<file path="config.mk">
export PLATFORM = asap7
export DESIGN_NAME = uart_tx_fifo_flat
export DESIGN_NICKNAME = d
export VERILOG_FILES = /design/src/rtl/uart_pkg.sv /design/src/rtl/uart_tx_fifo_if.sv /design/src/rtl/sync_fifo.sv /design/src/rtl/uart_tx_fifo.sv /design/src/flat_wrapper.sv
export SDC_FILE = /design/constraint.sdc
export NUM_CORES = 1
export LEC_CHECK = 0
export BUFFER_PORTS_ARGS = -buffer_cell BUFx4_ASAP7_75t_R
export CAP_MARGIN = 20
export CELL_PAD_IN_SITES_DETAIL_PLACEMENT = 1
export CELL_PAD_IN_SITES_GLOBAL_PLACEMENT = 2
export CORE_UTILIZATION = 38
export CORNER = BC
export CTS_CLUSTER_DIAMETER = 15
export CTS_CLUSTER_SIZE = 8
export DETAILED_ROUTE_END_ITERATION = 6
export GPL_TIMING_DRIVEN = 1
export PLACE_DENSITY_LB_ADDON = 0.1
export SYNTH_ARGS = -nofsm -noshare
export SYNTH_HDL_FRONTEND = slang
export SYNTH_SLANG_ARGS = --single-unit
</file>
<file path="constraint.sdc">
# times in ps, capacitances in fF
create_clock -name clk -period 590 [get_ports clk]
set_input_delay 29.5 -clock clk [delete_from_list [all_inputs] [get_ports clk]]
set_output_delay 29.5 -clock clk [all_outputs]
set_load 0.5 [all_outputs]
</file>
<file path="src/rtl/uart_pkg.sv">
// Shared types and constants for the UART transmit FIFO.
// Optional feature macro: UART_FIFO_OVF_COUNT_EN (adds a saturating drop counter).
package uart_pkg;

  typedef enum logic [1:0] {
    IDLE,
    START,
    ARM,
    HOLD
  } tx_fifo_state_t;

  localparam int UART_FRAME_SIZE_DEFAULT = 8;
  localparam int OVF_COUNT_W             = 16;

endpackage

</file>
<file path="src/rtl/uart_tx_fifo_if.sv">
// Bus bundle between the UART receiver side, the FIFO, and the UART transmitter.
// With UART_FIFO_OVF_COUNT_EN defined the bundle also carries overflow_count.
interface uart_tx_fifo_if #(
  parameter int FRAME_SIZE = 8,
  parameter int DEPTH      = 16
);
  import uart_pkg::*;

  localparam int ADDR_W = $clog2(DEPTH);

  // Handshake: wr_en is a one-cycle strobe that carries wr_data; it is accepted
  // when not full or when a pop happens in the same cycle, otherwise dropped
  // and flagged. tx_start is a one-cycle launch pulse with tx_data stable from
  // that cycle until the next launch; tx_busy low is the only ready signal.
  logic [FRAME_SIZE-1:0] wr_data;
  logic                  wr_en;
  logic                  tx_busy;
  logic [FRAME_SIZE-1:0] tx_data;
  logic                  tx_start;
  logic [ADDR_W:0]       count;
  logic                  empty;
  logic                  full;
  logic                  overflow;
  tx_fifo_state_t        state;
`ifdef UART_FIFO_OVF_COUNT_EN
  logic [OVF_COUNT_W-1:0] overflow_count;

  modport master (
    output wr_data, wr_en, tx_busy,
    input  tx_data, tx_start, count, empty, full, overflow, state, overflow_count
  );
  modport slave (
    input  wr_data, wr_en, tx_busy,
    output tx_data, tx_start, count, empty, full, overflow, state, overflow_count
  );
`else
  modport master (
    output wr_data, wr_en, tx_busy,
    input  tx_data, tx_start, count, empty, full, overflow, state
  );
  modport slave (
    input  wr_data, wr_en, tx_busy,
    output tx_data, tx_start, count, empty, full, overflow, state
  );
`endif

endinterface

</file>
<file path="src/rtl/sync_fifo.sv">
// Circular FIFO: storage, wrapping pointers, occupancy counter and flags.
// rd_data is combinational from the head entry; a write at full succeeds only alongside a read.
module sync_fifo #(
  parameter int WIDTH = 8,
  parameter int DEPTH = 16
) (
  input  logic                   clk,
  input  logic                   rst,
  input  logic                   wr_en,
  input  logic                   rd_en,
  input  logic [WIDTH-1:0]       wr_data,
  output logic [WIDTH-1:0]       rd_data,
  output logic [$clog2(DEPTH):0] count,
  output logic                   empty,
  output logic                   full
);
  localparam int ADDR_W = $clog2(DEPTH);
  localparam logic [ADDR_W:0] FULL_CNT = (ADDR_W+1)'(DEPTH);

  logic [WIDTH-1:0]  mem_q [DEPTH];
  logic [ADDR_W-1:0] wr_ptr_q, wr_ptr_d;
  logic [ADDR_W-1:0] rd_ptr_q, rd_ptr_d;
  logic [ADDR_W:0]   count_q, count_d;
  logic              wr_ok, rd_ok;

  assign full    = (count_q == FULL_CNT);
  assign empty   = (count_q == '0);
  assign rd_ok   = rd_en && !empty;
  assign wr_ok   = wr_en && (!full || rd_ok);
  assign rd_data = mem_q[rd_ptr_q];
  assign count   = count_q;

  always_comb begin
    wr_ptr_d = wr_ptr_q;
    rd_ptr_d = rd_ptr_q;
    count_d  = count_q;
    if (wr_ok) wr_ptr_d = wr_ptr_q + ADDR_W'(1);
    if (rd_ok) rd_ptr_d = rd_ptr_q + ADDR_W'(1);
    case ({wr_ok, rd_ok})
      2'b10:   count_d = count_q + (ADDR_W+1)'(1);
      2'b01:   count_d = count_q - (ADDR_W+1)'(1);
      default: count_d = count_q;
    endcase
  end

  always_ff @(posedge clk) begin
    if (rst) begin
      wr_ptr_q <= '0;
      rd_ptr_q <= '0;
      count_q  <= '0;
    end else begin
      wr_ptr_q <= wr_ptr_d;
      rd_ptr_q <= rd_ptr_d;
      count_q  <= count_d;
    end
  end

  // Storage needs no reset; pointers alone define what is valid.
  always_ff @(posedge clk) begin
    if (!rst && wr_ok) mem_q[wr_ptr_q] <= wr_data;
  end

endmodule

</file>
<file path="src/rtl/uart_tx_fifo.sv">
// FIFO between UART receiver and transmitter, drained one frame per tx_start pulse.
// Optional feature macro: UART_FIFO_OVF_COUNT_EN (saturating overflow_count output).
module uart_tx_fifo
  import uart_pkg::*;
#(
  parameter int FRAME_SIZE = UART_FRAME_SIZE_DEFAULT,
  parameter int DEPTH      = 16
) (
  input logic           clk,
  input logic           rst,
  uart_tx_fifo_if.slave bus
);
  localparam int ADDR_W = $clog2(DEPTH);

  tx_fifo_state_t        state_q, state_d;
  logic [FRAME_SIZE-1:0] tx_data_q, tx_data_d;
  logic [FRAME_SIZE-1:0] rd_data;
  logic [ADDR_W:0]       count;
  logic                  empty, full;
  logic                  pop, tx_start, drop;
  logic                  overflow_q, overflow_d;

  sync_fifo #(
    .WIDTH (FRAME_SIZE),
    .DEPTH (DEPTH)
  ) u_fifo (
    .clk     (clk),
    .rst     (rst),
    .wr_en   (bus.wr_en),
    .rd_en   (pop),
    .wr_data (bus.wr_data),
    .rd_data (rd_data),
    .count   (count),
    .empty   (empty),
    .full    (full)
  );

  // ARM ignores tx_busy to cover the transmitter's one-cycle lag in raising it.
  always_comb begin
    state_d   = state_q;
    tx_data_d = tx_data_q;
    pop       = 1'b0;
    tx_start  = 1'b0;
    case (state_q)
      IDLE: begin
        if (!empty && !bus.tx_busy) begin
          state_d   = START;
          pop       = 1'b1;
          tx_data_d = rd_data;
        end
      end
      START: begin
        tx_start = 1'b1;
        state_d  = ARM;
      end
      ARM:     state_d = HOLD;
      HOLD:    if (!bus.tx_busy) state_d = IDLE;
      default: state_d = IDLE;
    endcase
  end

  assign drop       = bus.wr_en && full && !pop;
  assign overflow_d = overflow_q || drop;

  always_ff @(posedge clk) begin
    if (rst) begin
      state_q    <= IDLE;
      tx_data_q  <= '0;
      overflow_q <= 1'b0;
    end else begin
      state_q    <= state_d;
      tx_data_q  <= tx_data_d;
      overflow_q <= overflow_d;
    end
  end

`ifdef UART_FIFO_OVF_COUNT_EN
  logic [OVF_COUNT_W-1:0] ovf_cnt_q, ovf_cnt_d;

  always_comb begin
    ovf_cnt_d = ovf_cnt_q;
    if (drop && (ovf_cnt_q != '1)) ovf_cnt_d = ovf_cnt_q + OVF_COUNT_W'(1);
  end

  always_ff @(posedge clk) begin
    if (rst) ovf_cnt_q <= '0;
    else     ovf_cnt_q <= ovf_cnt_d;
  end

  assign bus.overflow_count = ovf_cnt_q;
`endif

  assign bus.tx_start = tx_start && !rst;
  assign bus.tx_data  = tx_data_q;
  assign bus.count    = count;
  assign bus.empty    = empty;
  assign bus.full     = full;
  assign bus.overflow = overflow_q;
  assign bus.state    = state_q;

endmodule

</file>
<file path="src/flat_wrapper.sv">
// flat-port wrapper written by rule: the top's interface ports become plain ports
module uart_tx_fifo_flat import uart_pkg::*;
#(
  parameter int FRAME_SIZE = UART_FRAME_SIZE_DEFAULT,
  parameter int DEPTH      = 16
)
  (clk, rst, bus_wr_data, bus_wr_en, bus_tx_busy, bus_tx_data, bus_tx_start, bus_count, bus_empty, bus_full, bus_overflow, bus_state);
  uart_tx_fifo_if #(.FRAME_SIZE(FRAME_SIZE), .DEPTH(DEPTH)) bus_i ();
  input logic clk;
  input logic rst;
  input wire logic [$bits(bus_i.wr_data)-1:0] bus_wr_data;
  input wire logic [$bits(bus_i.wr_en)-1:0] bus_wr_en;
  input wire logic [$bits(bus_i.tx_busy)-1:0] bus_tx_busy;
  output wire logic [$bits(bus_i.tx_data)-1:0] bus_tx_data;
  output wire logic [$bits(bus_i.tx_start)-1:0] bus_tx_start;
  output wire logic [$bits(bus_i.count)-1:0] bus_count;
  output wire logic [$bits(bus_i.empty)-1:0] bus_empty;
  output wire logic [$bits(bus_i.full)-1:0] bus_full;
  output wire logic [$bits(bus_i.overflow)-1:0] bus_overflow;
  output wire logic [$bits(bus_i.state)-1:0] bus_state;
  assign bus_i.wr_data = bus_wr_data;
  assign bus_i.wr_en = bus_wr_en;
  assign bus_i.tx_busy = bus_tx_busy;
  assign bus_tx_data = bus_i.tx_data;
  assign bus_tx_start = bus_i.tx_start;
  assign bus_count = bus_i.count;
  assign bus_empty = bus_i.empty;
  assign bus_full = bus_i.full;
  assign bus_overflow = bus_i.overflow;
  assign bus_state = bus_i.state;
  uart_tx_fifo #(.FRAME_SIZE(FRAME_SIZE), .DEPTH(DEPTH)) u_core (.clk(clk), .rst(rst), .bus(bus_i));
endmodule
</file>
==> impl_metrics.ini, run 1 <==
[floorplanning]
start_util_pct = 38.5
die_w_um = 18.6
die-area_um2 = 347
num_rows = 61
top_level_ports = 31
die-height_um = 18.6
core_region_area_um2 = 273

[final_layout]
drive_gt1_share_pct = 38.7
antennaDiodeCount = 0
multiInputGateArea_um2 = 50.2
regArea_um2 = 44.4
nFillCells = 1594
nNetsFinal = 821
area_delta_synth_final_pct = 7.69

[sta]
rsz0062_at_grt = false
finalCritPeriodShare_pct = 60.6
layout_min_cycle_time_ps = 358
worst_slew_pin_slew_ps = 198
relSlewSlack_pct = 38.1
slew_violations = 0
fmax_ghz = 2.80
hold_viol = 0
skew_ps = 4.95
setup_violations = 0
tns_ps = 0

[critical_path]
worstPathRequired_ps = 649
startpoint = u_core.u_fifo.rd_ptr_q[2]
critPathCaptureType = flip-flop
cp-start-kind = flip-flop
crit_buf_inv = 1
cp_cell_sequence = INVx1, OA211x2, OA33x2, AO21x1, OA211x2
slowest_delay_ps = 98
crit_fanout = 35
rr_startpoint = u_core.u_fifo.rd_ptr_q[2]
critPathSlowestCell = DFFHQNx1
worstPathArrival_ps = 417
cp_top_family = compound AO/OA/AOI/OAI gates
critical_path_class = reg -> reg
cp_common_cell = OA211x2

[routing]
remaining_drc_errors = 0
routed_wl_um = 2260
wl_m2_um = 1020
dr.pass1.iters = 4
vias_per_cell = 7.34
vias = 6912
ant_nets = 0
dr.first_iter.drc_count = 159
wl_m4_um = 105
m3_length_um = 1080
wl_per_cell_um = 2.40

[power]
leakagePower_nw = 74.8
fin_total_pwr_mw = 1.38
p_per_area_nw_per_um2 = 12100
irDropWorstVdd_uv = 4790

[clock_network]
cts_setup_buffers = 0
clk_latency_ps = 64
clockRootBuffer = BUFx4
max-clock-path-buffers = 2
tritoncts = built
h-tree-depth = 4
cts_made_buffers = 17
clk_pin_slew_ps = 14
cts_num_sinks = 152

[synthesis]
ys_seq_elements = 152
synth_cell_types = 28
syn_inst = 817
synthesis.area_um2 = 105
syn_nets = 831
synth_warnings = 1
seq_area_frac_synth_pct = 42.2
synth_area_per_cell_um2 = 0.129

[global_route]
grt_pass1_vias = 6494
grtUsageTotal_pct = 8.01
grt_overflow_total = 0
grt_max_degree = 71
grt_pass1_wl_um = 3500

[hold_path]
hold_path_startpoint = rst
hp-class = in -> reg

[placement]
port_buffers = 30
gp_congestion = 0.587
dp_hpwl_um = 1540

[status]
status = completed

[flow_run]
maxCapViolCount = 0
per-stage QoR:
step                setup WS (ps)  utilization, %  instance area (µm²)  hold WS [ps]  cells
floorplan                     338               -                  105          33.1    817
global placement              247            38.6                  105          45.0    899
detailed placement            240            38.6                  105          44.9    899
CTS                           245            41.4                  113        0.0965    940
global route                  209            41.4                  113         0.317    942
finish                        232            41.4                  113          3.21    942
path summary, 6_finish.rpt:
check | endpoint | slack [ps] | cells after the start
worst max-delay path | u_core.bus.tx_data[0] | 232 | 5
worst min-delay path | u_core.u_fifo.count[0] | 3 | 4
worst min register to register | u_core.u_fifo.mem_q[9][4] | 45 | 2
worst max register to register | u_core.bus.tx_data[0] | 232 | 5
routing by layer:
layer	GRT usage, %	part of all wire [%]	vias up
M2	19.4	45	3938
M1	-	-	2707
M4	1.90	4.6	38
M5	1.90	2.1	0
M6	0	0	0
M3	15.9	48	229
M7	0	0	-
sequential cells by signal (all words and copies together) (netlist names):
| name | cells |
|---|---|
| u_core.u_fifo.mem_q | 128 |
| u_core.bus.tx_data | 8 |
| u_core.u_fifo.count | 5 |
| u_core.u_fifo.rd_ptr_q | 4 |
| u_core.u_fifo.wr_ptr_q | 4 |
| u_core.bus.state | 2 |
| u_core.bus.overflow | 1 |
worst reg2reg max path, stage delays in order (launching register included):
cell and delay, ps:
DFFHQNx1 98, INVx1 117, OA211x2 70, OA33x2 30
AO21x1 15, OA211x2 25
power breakdown:
group / leakage [nW] / switching [mW] / internal [mW]
clock: 6.32 / 0.172 / 0.296
combinational: 47.1 / 0.149 / 0.198
sequential: 21.4 / 0.0649 / 0.495
cell families after synthesis:
group	count (synthesis)	share of synthesized area, %
xor gates and xnor gates	3	0.458
DFF	152	42.2
and+or+nand+nor	259	22.2
AOI/OAI and AO/OA	238	24.7
buffers and inverters	163	10.1
adders and majority gates	2	0.388
synth_stat cells:
cell	n	area share [%]
AOI21x1	1	0.11
DFFHQNx1	152	42
OR2x2	5	0.42
INVx2	2	0.11
XNOR2x2	3	0.46
OA33x2	16	2.2
OR3x1	13	1.1
OA211x2	78	8.7
NAND2x1	195	16
INVx3	1	0.069
OA21x2	121	12
OR5x1	5	0.55
FAx1	2	0.39
AND5x2	1	0.28
BUFx4f	1	0.11
BUFx3	24	2.0
NOR3x1	2	0.31
AND3x1	7	0.58
AO21x1	19	1.6
AND2x2	15	1.2
BUFx2	36	2.5
BUFx6f	8	1.1
AND4x1	2	0.19
INVx1	89	3.7
BUFx12f	2	0.50
OR4x1	12	1.2
NOR2x1	2	0.17
OAI21x1	3	0.33
cell type report:
| type | instances | area share, % |
|---|---|---|
| repair buffers | 42 | 3.54 |
| clock inverters | 7 | 0.953 |
| flip-flops and latches | 152 | 39.2 |
| clock buffers | 25 | 5.24 |
| inverters | 92 | 3.61 |
| well taps | 122 | 3.14 |
| multi-input cells | 502 | 44.3 |
layout by cell type, fill, tap and decap left out, drive strengths merged:
| master | Yosys | routed |
|---|---|---|
| CKINVDC | 0 | 2 |
| OR2 | 5 | 5 |
| OR5 | 5 | 5 |
| OAI21 | 3 | 3 |
| OR4 | 12 | 12 |
| AND2 | 15 | 15 |
| NAND2 | 195 | 195 |
| DFFHQN | 152 | 152 |
| AOI21 | 1 | 1 |
| OA211 | 78 | 78 |
| AND3 | 7 | 7 |
| FA | 2 | 2 |
| OA21 | 121 | 121 |
| INV | 92 | 97 |
| NOR2 | 2 | 2 |
| OR3 | 13 | 13 |
| AND4 | 2 | 2 |
| NOR3 | 2 | 2 |
| BUF | 71 | 67 |
| AO21 | 19 | 19 |
| OA33 | 16 | 16 |
| XNOR2 | 3 | 3 |
| AND5 | 1 | 1 |
timing repair:
action | CTS | global route
gates resized for setup | 0 | 0
hold endpoints to repair | 68 | 5
hold buffers | 9 | 2
Note: power is estimated with default switching activity, not from simulation.
==> inputs of run 2 (changes only) <==
--- a/config.mk
+++ b/config.mk
@@ -5,6 +5,7 @@
 export SDC_FILE = /design/constraint.sdc
 export NUM_CORES = 1
 export LEC_CHECK = 0
+export ABC_AREA = 1
 export BUFFER_PORTS_ARGS = -buffer_cell BUFx4_ASAP7_75t_R
 export CAP_MARGIN = 20
 export CELL_PAD_IN_SITES_DETAIL_PLACEMENT = 1
==> constraint.sdc (replaced) <==
# times in ps, capacitances in fF
create_clock -name clk -period 360 [get_ports clk]
set_input_delay 18 -clock clk [delete_from_list [all_inputs] [get_ports clk]]
set_output_delay 18 -clock clk [all_outputs]
set_load 0.5 [all_outputs]
==> run 2 against run 1 <==
Non-clock buffer count rose by 10; worst setup slack got worse by 160 ps; synthesized cell count rose by 9.8%; via count rose by 13%; combinational power rose by 110%; sequential share of layout area fell by 2.8 points; clock power rose by 34%; worst hold slack improved by 4.0 ps; global-route usage rose by 1.1 points; critical path type unchanged.
==> impl_metrics.ini, run 2 <==
[critical_path]
worstPathArrival_ps = 343
crit_fanout = 6
critPathCaptureType = flip-flop
critical_path_class = reg -> reg
worstPathRequired_ps = 414
cp-start-kind = flip-flop

[synthesis]
synthArstFlopShare_pct = 0
yosys-top-cells-area = DFFHQNx1 39%, AO21x1 12%, OAI21x1 12%
synthesis.area_um2 = 113
synth_top_area_share_pct = 39.2
syn_inst = 897
yosysTopAreaCell = DFFHQNx1
ys_seq_elements = 152
synth_warnings = 1
synth_cell_types = 27
syn_nets = 911
seq_area_frac_synth_pct = 39.2
ys.flop_type = DFFHQNx1
synth_most_common_cell = AO21x1
synthTopCellsByCount = 155 x AO21x1, 152 x DFFHQNx1, 122 x NAND2x1
synth_area_per_cell_um2 = 0.126

[routing]
ant_nets = 0
routed_wl_um = 2680
dr.pass1.iters = 3
dr.first_iter.drc_count = 149
vias = 7820
wl_per_cell_um = 2.57
vias_per_cell = 7.50
remaining_drc_errors = 0

[floorplanning]
start_util_pct = 38.7
num_rows = 63
die_w_um = 19.2
die-height_um = 19.2
die-area_um2 = 370
top_level_ports = 31
core_region_area_um2 = 292

[sta]
fmax_ghz = 3.45
rsz0062_at_grt = false
hold_viol = 0
worst_slew_pin_slew_ps = 167
setup_violations = 0
relSlewSlack_pct = 47.8
finalCritPeriodShare_pct = 80.4
layout_min_cycle_time_ps = 289
slew_violations = 0
skew_ps = 4.58
setup_ws_ps = 70.5
tns_ps = 0

[global_route]
grt_overflow_total = 0
grt_pass1_vias = 7495
grtUsageTotal_pct = 9.09
grt_max_degree = 52
grt_pass1_wl_um = 4130

[final_layout]
nFillCells = 1788
finalCoreUtilization_pct = 41.6
final_common_cell = AO21x1
drive_gt1_share_pct = 13.8
layout_common_cells = 155 x AO21x1, 152 x DFFHQNx1, 122 x NAND2x1
antennaDiodeCount = 0
nNetsFinal = 919
largest_reg_flops = 128
top_register = u_core.u_fifo.mem_q
area_delta_synth_final_pct = 7.67

[placement]
dp_hpwl_um = 1810
post-place-ws_ps = 69.3
gp_congestion = 0.534
port_buffers = 30

[power]
clockPowerShare_pct = 28.5
fin_total_pwr_mw = 2.21
irDropWorstVdd_uv = 5050
combPwrFrac_pct = 33.6
p_sw_share_pct = 34.1
leakagePower_nw = 76.8
pwr-share-seq_pct = 38.0
p_sw_mw = 0.753
p_int_mw = 1.46
p_per_area_nw_per_um2 = 18200

[flow_run]
maxCapViolCount = 0

[clock_network]
cts_num_sinks = 152
clk_latency_ps = 64
cts_setup_buffers = 0
max-clock-path-buffers = 2
clockRootBuffer = BUFx4
cts_made_buffers = 17
tritoncts = built
h-tree-depth = 4
clk_pin_slew_ps = 12

[hold_path]
hp-class = in -> reg

[status]
status = completed
==> run 2: final cells by class <==
| cell class | count | area [µm²] | share of cell area [%] |
|---|---|---|---|
| clock buffer | 21 | 4.43 | 3.64 |
| clock inverter | 9 | 0.758 | 0.623 |
| inverter | 109 | 4.77 | 3.92 |
| multi-input combinational | 573 | 58.7 | 48.2 |
| sequential | 152 | 44.3 | 36.4 |
| tap | 126 | 3.67 | 3.02 |
| timing repair buffer | 52 | 5.00 | 4.11 |
==> run 2: what timing repair did <==
action                                 in CTS  in global routing
endpoints found under the hold margin      18                  0
hold buffers                                7                  0
gates resized for setup                     0                  0
==> run 2: final timing paths <==
kind	cells past startpoint	from	end	slack, ps
max	12	u_core.u_fifo.count[3]	u_core.u_fifo.count[3]	71
max reg2reg	12	u_core.u_fifo.count[3]	u_core.u_fifo.count[3]	71
min	4	bus_tx_busy	u_core.bus.state[0]	7
min reg2reg	2	u_core.u_fifo.mem_q[13][2]	u_core.u_fifo.mem_q[13][2]	43
==> run 2: through the flow <==
step	hold slack (ps)	area (µm²)	instances
2_1_floorplan	22.8	113	897
3_3_place_gp	42.5	116	1005
3_5_place_dp	43.1	116	1005
4_1_cts	5.42	122	1042
5_1_grt	5.50	122	1042
6_report	7.18	122	1042
==> run 2: critical path: stages (launching register included) <==
cell      delay, ps
DFFHQNx1         50
NAND2x2          21
NOR2x1           18
AOI21x1          30
NAND2x1          15
INVx1            20
FAx1             18
INVx1            20
FAx1             19
XOR2x2           30
AND3x1           20
NOR2x1            9
AOI21x1           8
==> run 2: cell families (layout without fill, tap and decap cells) <==
group	count (synthesis)	after routing	share of synthesized area (%)
compound gates	350	350	32.5
simple gates	219	219	18.8
buf+inv	172	191	8.83
flops	152	152	39.2
fa+ha+maj	2	2	0.361
xor+xnor	2	2	0.284
==> run 2: power groups by stage <==
stage	logic, mW	clock network [mW]	registers, mW
floorplan	0.605	0	0.852
global placement	0.735	0	0.860
detailed placement	0.742	0	0.862
CTS	0.746	0.637	0.841
global route	0.781	0.655	0.844
finish	0.741	0.628	0.839
==> run 2: routing by layer <==
metal | part of all wire [%] | routed length, µm | up-vias | GRT usage, %
M1 | - | - | 2989 | -
M2 | 45 | 1220 | 4535 | 22.6
M3 | 49 | 1310 | 265 | 18.1
M4 | 4.4 | 119 | 31 | 1.87
M5 | 1.1 | 30 | 0 | 1.47
M6 | 0 | 0 | 0 | 0
M7 | 0 | 0 | - | 0
==> inputs of run 3 (changes only) <==
==> constraint.sdc (replaced) <==
# times in ps, capacitances in fF
create_clock -name clk -period 290 [get_ports clk]
set_input_delay 14.5 -clock clk [delete_from_list [all_inputs] [get_ports clk]]
set_output_delay 14.5 -clock clk [all_outputs]
set_load 0.5 [all_outputs]
==> run 3 against run 2 <==
Total power grew 30%; register-to-register slack worse by 49 ps; routed wire length shrank 0.26%; sequential power rose by 25%; clock skew down 0.059 ps.
==> impl_metrics.ini, run 3 (same netlist as run 2, synthesis figures left out) <==
[routing]
wl_per_cell_um = 2.52
ant_nets = 0
routed_wl_um = 2670
vias = 7753
m3_length_um = 1280
dr.first_iter.drc_count = 137
remaining_drc_errors = 0
vias_per_cell = 7.33
wl_m4_um = 181
dr.pass1.iters = 4
wl_m2_um = 1170

[critical_path]
critPathCapture = u_core.u_fifo.count[3]
critPathSlowestCell = DFFHQNx1
cp_cell_sequence = NAND2x2, NOR2x1, AOI21x1, NAND2x1, INVx1, FAx1, INVx1, FAx1, XOR2x2, AND3x1, NOR2x1, AOI21x1
cp_top_family = simple AND/OR/NAND/NOR gates
worstPathRequired_ps = 343
cp-start-kind = flip-flop
crit_fanout = 4
worstPathArrival_ps = 322
r2r_end = u_core.u_fifo.count[3]
reg2reg_depth = 12
crit_cells = 12
crit_buf_inv = 2
startpoint = u_core.u_fifo.count[3]
critical_path_class = reg -> reg
slowest_delay_ps = 50
critPathCaptureType = flip-flop
rr_startpoint = u_core.u_fifo.count[3]
rrSetupSlack_ps = 22

[sta]
worst_slew_pin_slew_ps = 168
relSlewSlack_pct = 47.6
finalCritPeriodShare_pct = 92.6
tns_ps = 0
slew_violations = 0
rsz0062_at_grt = false
fmax_ghz = 3.73
hold_ws_ps = 1.09
hold_viol = 0
setup_violations = 0
skew_ps = 4.52
layout_min_cycle_time_ps = 268

[power]
leakagePower_nw = 78.8
p_per_area_nw_per_um2 = 23200
irDropWorstVdd_uv = 6370

[global_route]
grtUsageTotal_pct = 9.07
grt_overflow_total = 0
grt_max_degree = 49
grt_pass1_wl_um = 4110
grt_pass1_vias = 7396

[final_layout]
drive_gt1_share_pct = 15.1
nNetsFinal = 932
nFillCells = 1796
top_register = u_core.u_fifo.mem_q
layout_common_cells = 155 x AO21x1, 152 x DFFHQNx1, 122 x NAND2x1
final_common_cell = AO21x1
largest_reg_flops = 128
area_delta_synth_final_pct = 9.67
antennaDiodeCount = 0

[clock_network]
cts_num_sinks = 152
max-clock-path-buffers = 2
ctsResizeCount = 0
cts_made_buffers = 17
h-tree-depth = 4
clockRootBuffer = BUFx4
tritoncts = built
clk_latency_ps = 64
clk_pin_slew_ps = 13

[hold_path]
hp-class = in -> reg

[placement]
dp_hpwl_um = 1830
port_buffers = 30
gp_congestion = 0.537

[floorplanning]
core_region_area_um2 = 292
die_w_um = 19.2
top_level_ports = 31
num_rows = 63
start_util_pct = 38.7
die-area_um2 = 370
die-height_um = 19.2

[status]
status = completed

[flow_run]
maxCapViolCount = 0
-- run 3: area by class of cell --
cell class | count | area, µm² | area share [%]
Sequential cell | 152 | 44.3 | 35.8
Timing Repair Buffer | 65 | 6.11 | 4.93
Inverter | 109 | 4.77 | 3.85
Clock buffer | 24 | 5.34 | 4.31
Tap cell | 126 | 3.67 | 2.97
Clock inverter | 8 | 1.01 | 0.812
Multi-Input combinational cell | 573 | 58.7 | 47.4
-- run 3: per-stage QoR --
stage | power, mW | setup slack (ps) | area, µm² | std cells | utilization (%)
detailed placement | 2.01 | 21.9 | 117 | 1016 | 40.0
floorplan | 1.81 | 17.4 | 113 | 897 | -
CTS | 2.89 | 21.5 | 124 | 1057 | 42.4
finish | 2.87 | 21.6 | 124 | 1057 | 42.4
global placement | 2.00 | 27.0 | 117 | 1016 | 40.0
global route | 2.96 | 9.86 | 124 | 1057 | 42.4
-- run 3: report_power, final --
group	switching [mW]	internal, mW	total [mW]
Clock	0.352	0.542	0.894
Sequential	0.0735	0.977	1.05
Combinational	0.533	0.391	0.924
-- run 3: worst reg2reg max path: stages (launching register included) --
cell and delay, ps:
DFFHQNx1 50, NAND2x2 22, NOR2x1 18, AOI21x1 14
NAND2x1 12, INVx1 18, FAx1 17, INVx1 19
FAx1 19, XOR2x2 31, AND3x1 20, NOR2x1 9
AOI21x1 8
-- run 3: worst min-delay path by stage --
stage | end | startpoint | depth (start not counted)
global placement | u_core.u_fifo.count[3] | rst | 2
detailed placement | u_core.u_fifo.count[3] | rst | 2
finish | u_core.u_fifo.mem_q[13][4] | bus_wr_data[4] | 3
global route | u_core.u_fifo.mem_q[13][4] | bus_wr_data[4] | 3
floorplan | u_core.bus.tx_data[3] | rst | 2
CTS | u_core.u_fifo.mem_q[13][4] | bus_wr_data[4] | 3
-- run 3: per-layer routing --
metal / share of wire (%) / GRT usage [%] / vias to the layer above
M1: - / - / 3017
M2: 44 / 22.3 / 4379
M3: 48 / 17.7 / 316
M4: 6.8 / 2.43 / 41
M5: 1.4 / 1.66 / 0
M6: 0 / 0 / 0
M7: 0 / 0 / -
-- run 3: repair_timing --
| action | in CTS | in global routing |
|---|---|---|
| setup endpoints to repair | 0 | 0 |
| endpoints found under the hold margin | 35 | 0 |
| hold buffers | 9 | 0 |
| setup buffers | 0 | 0 |
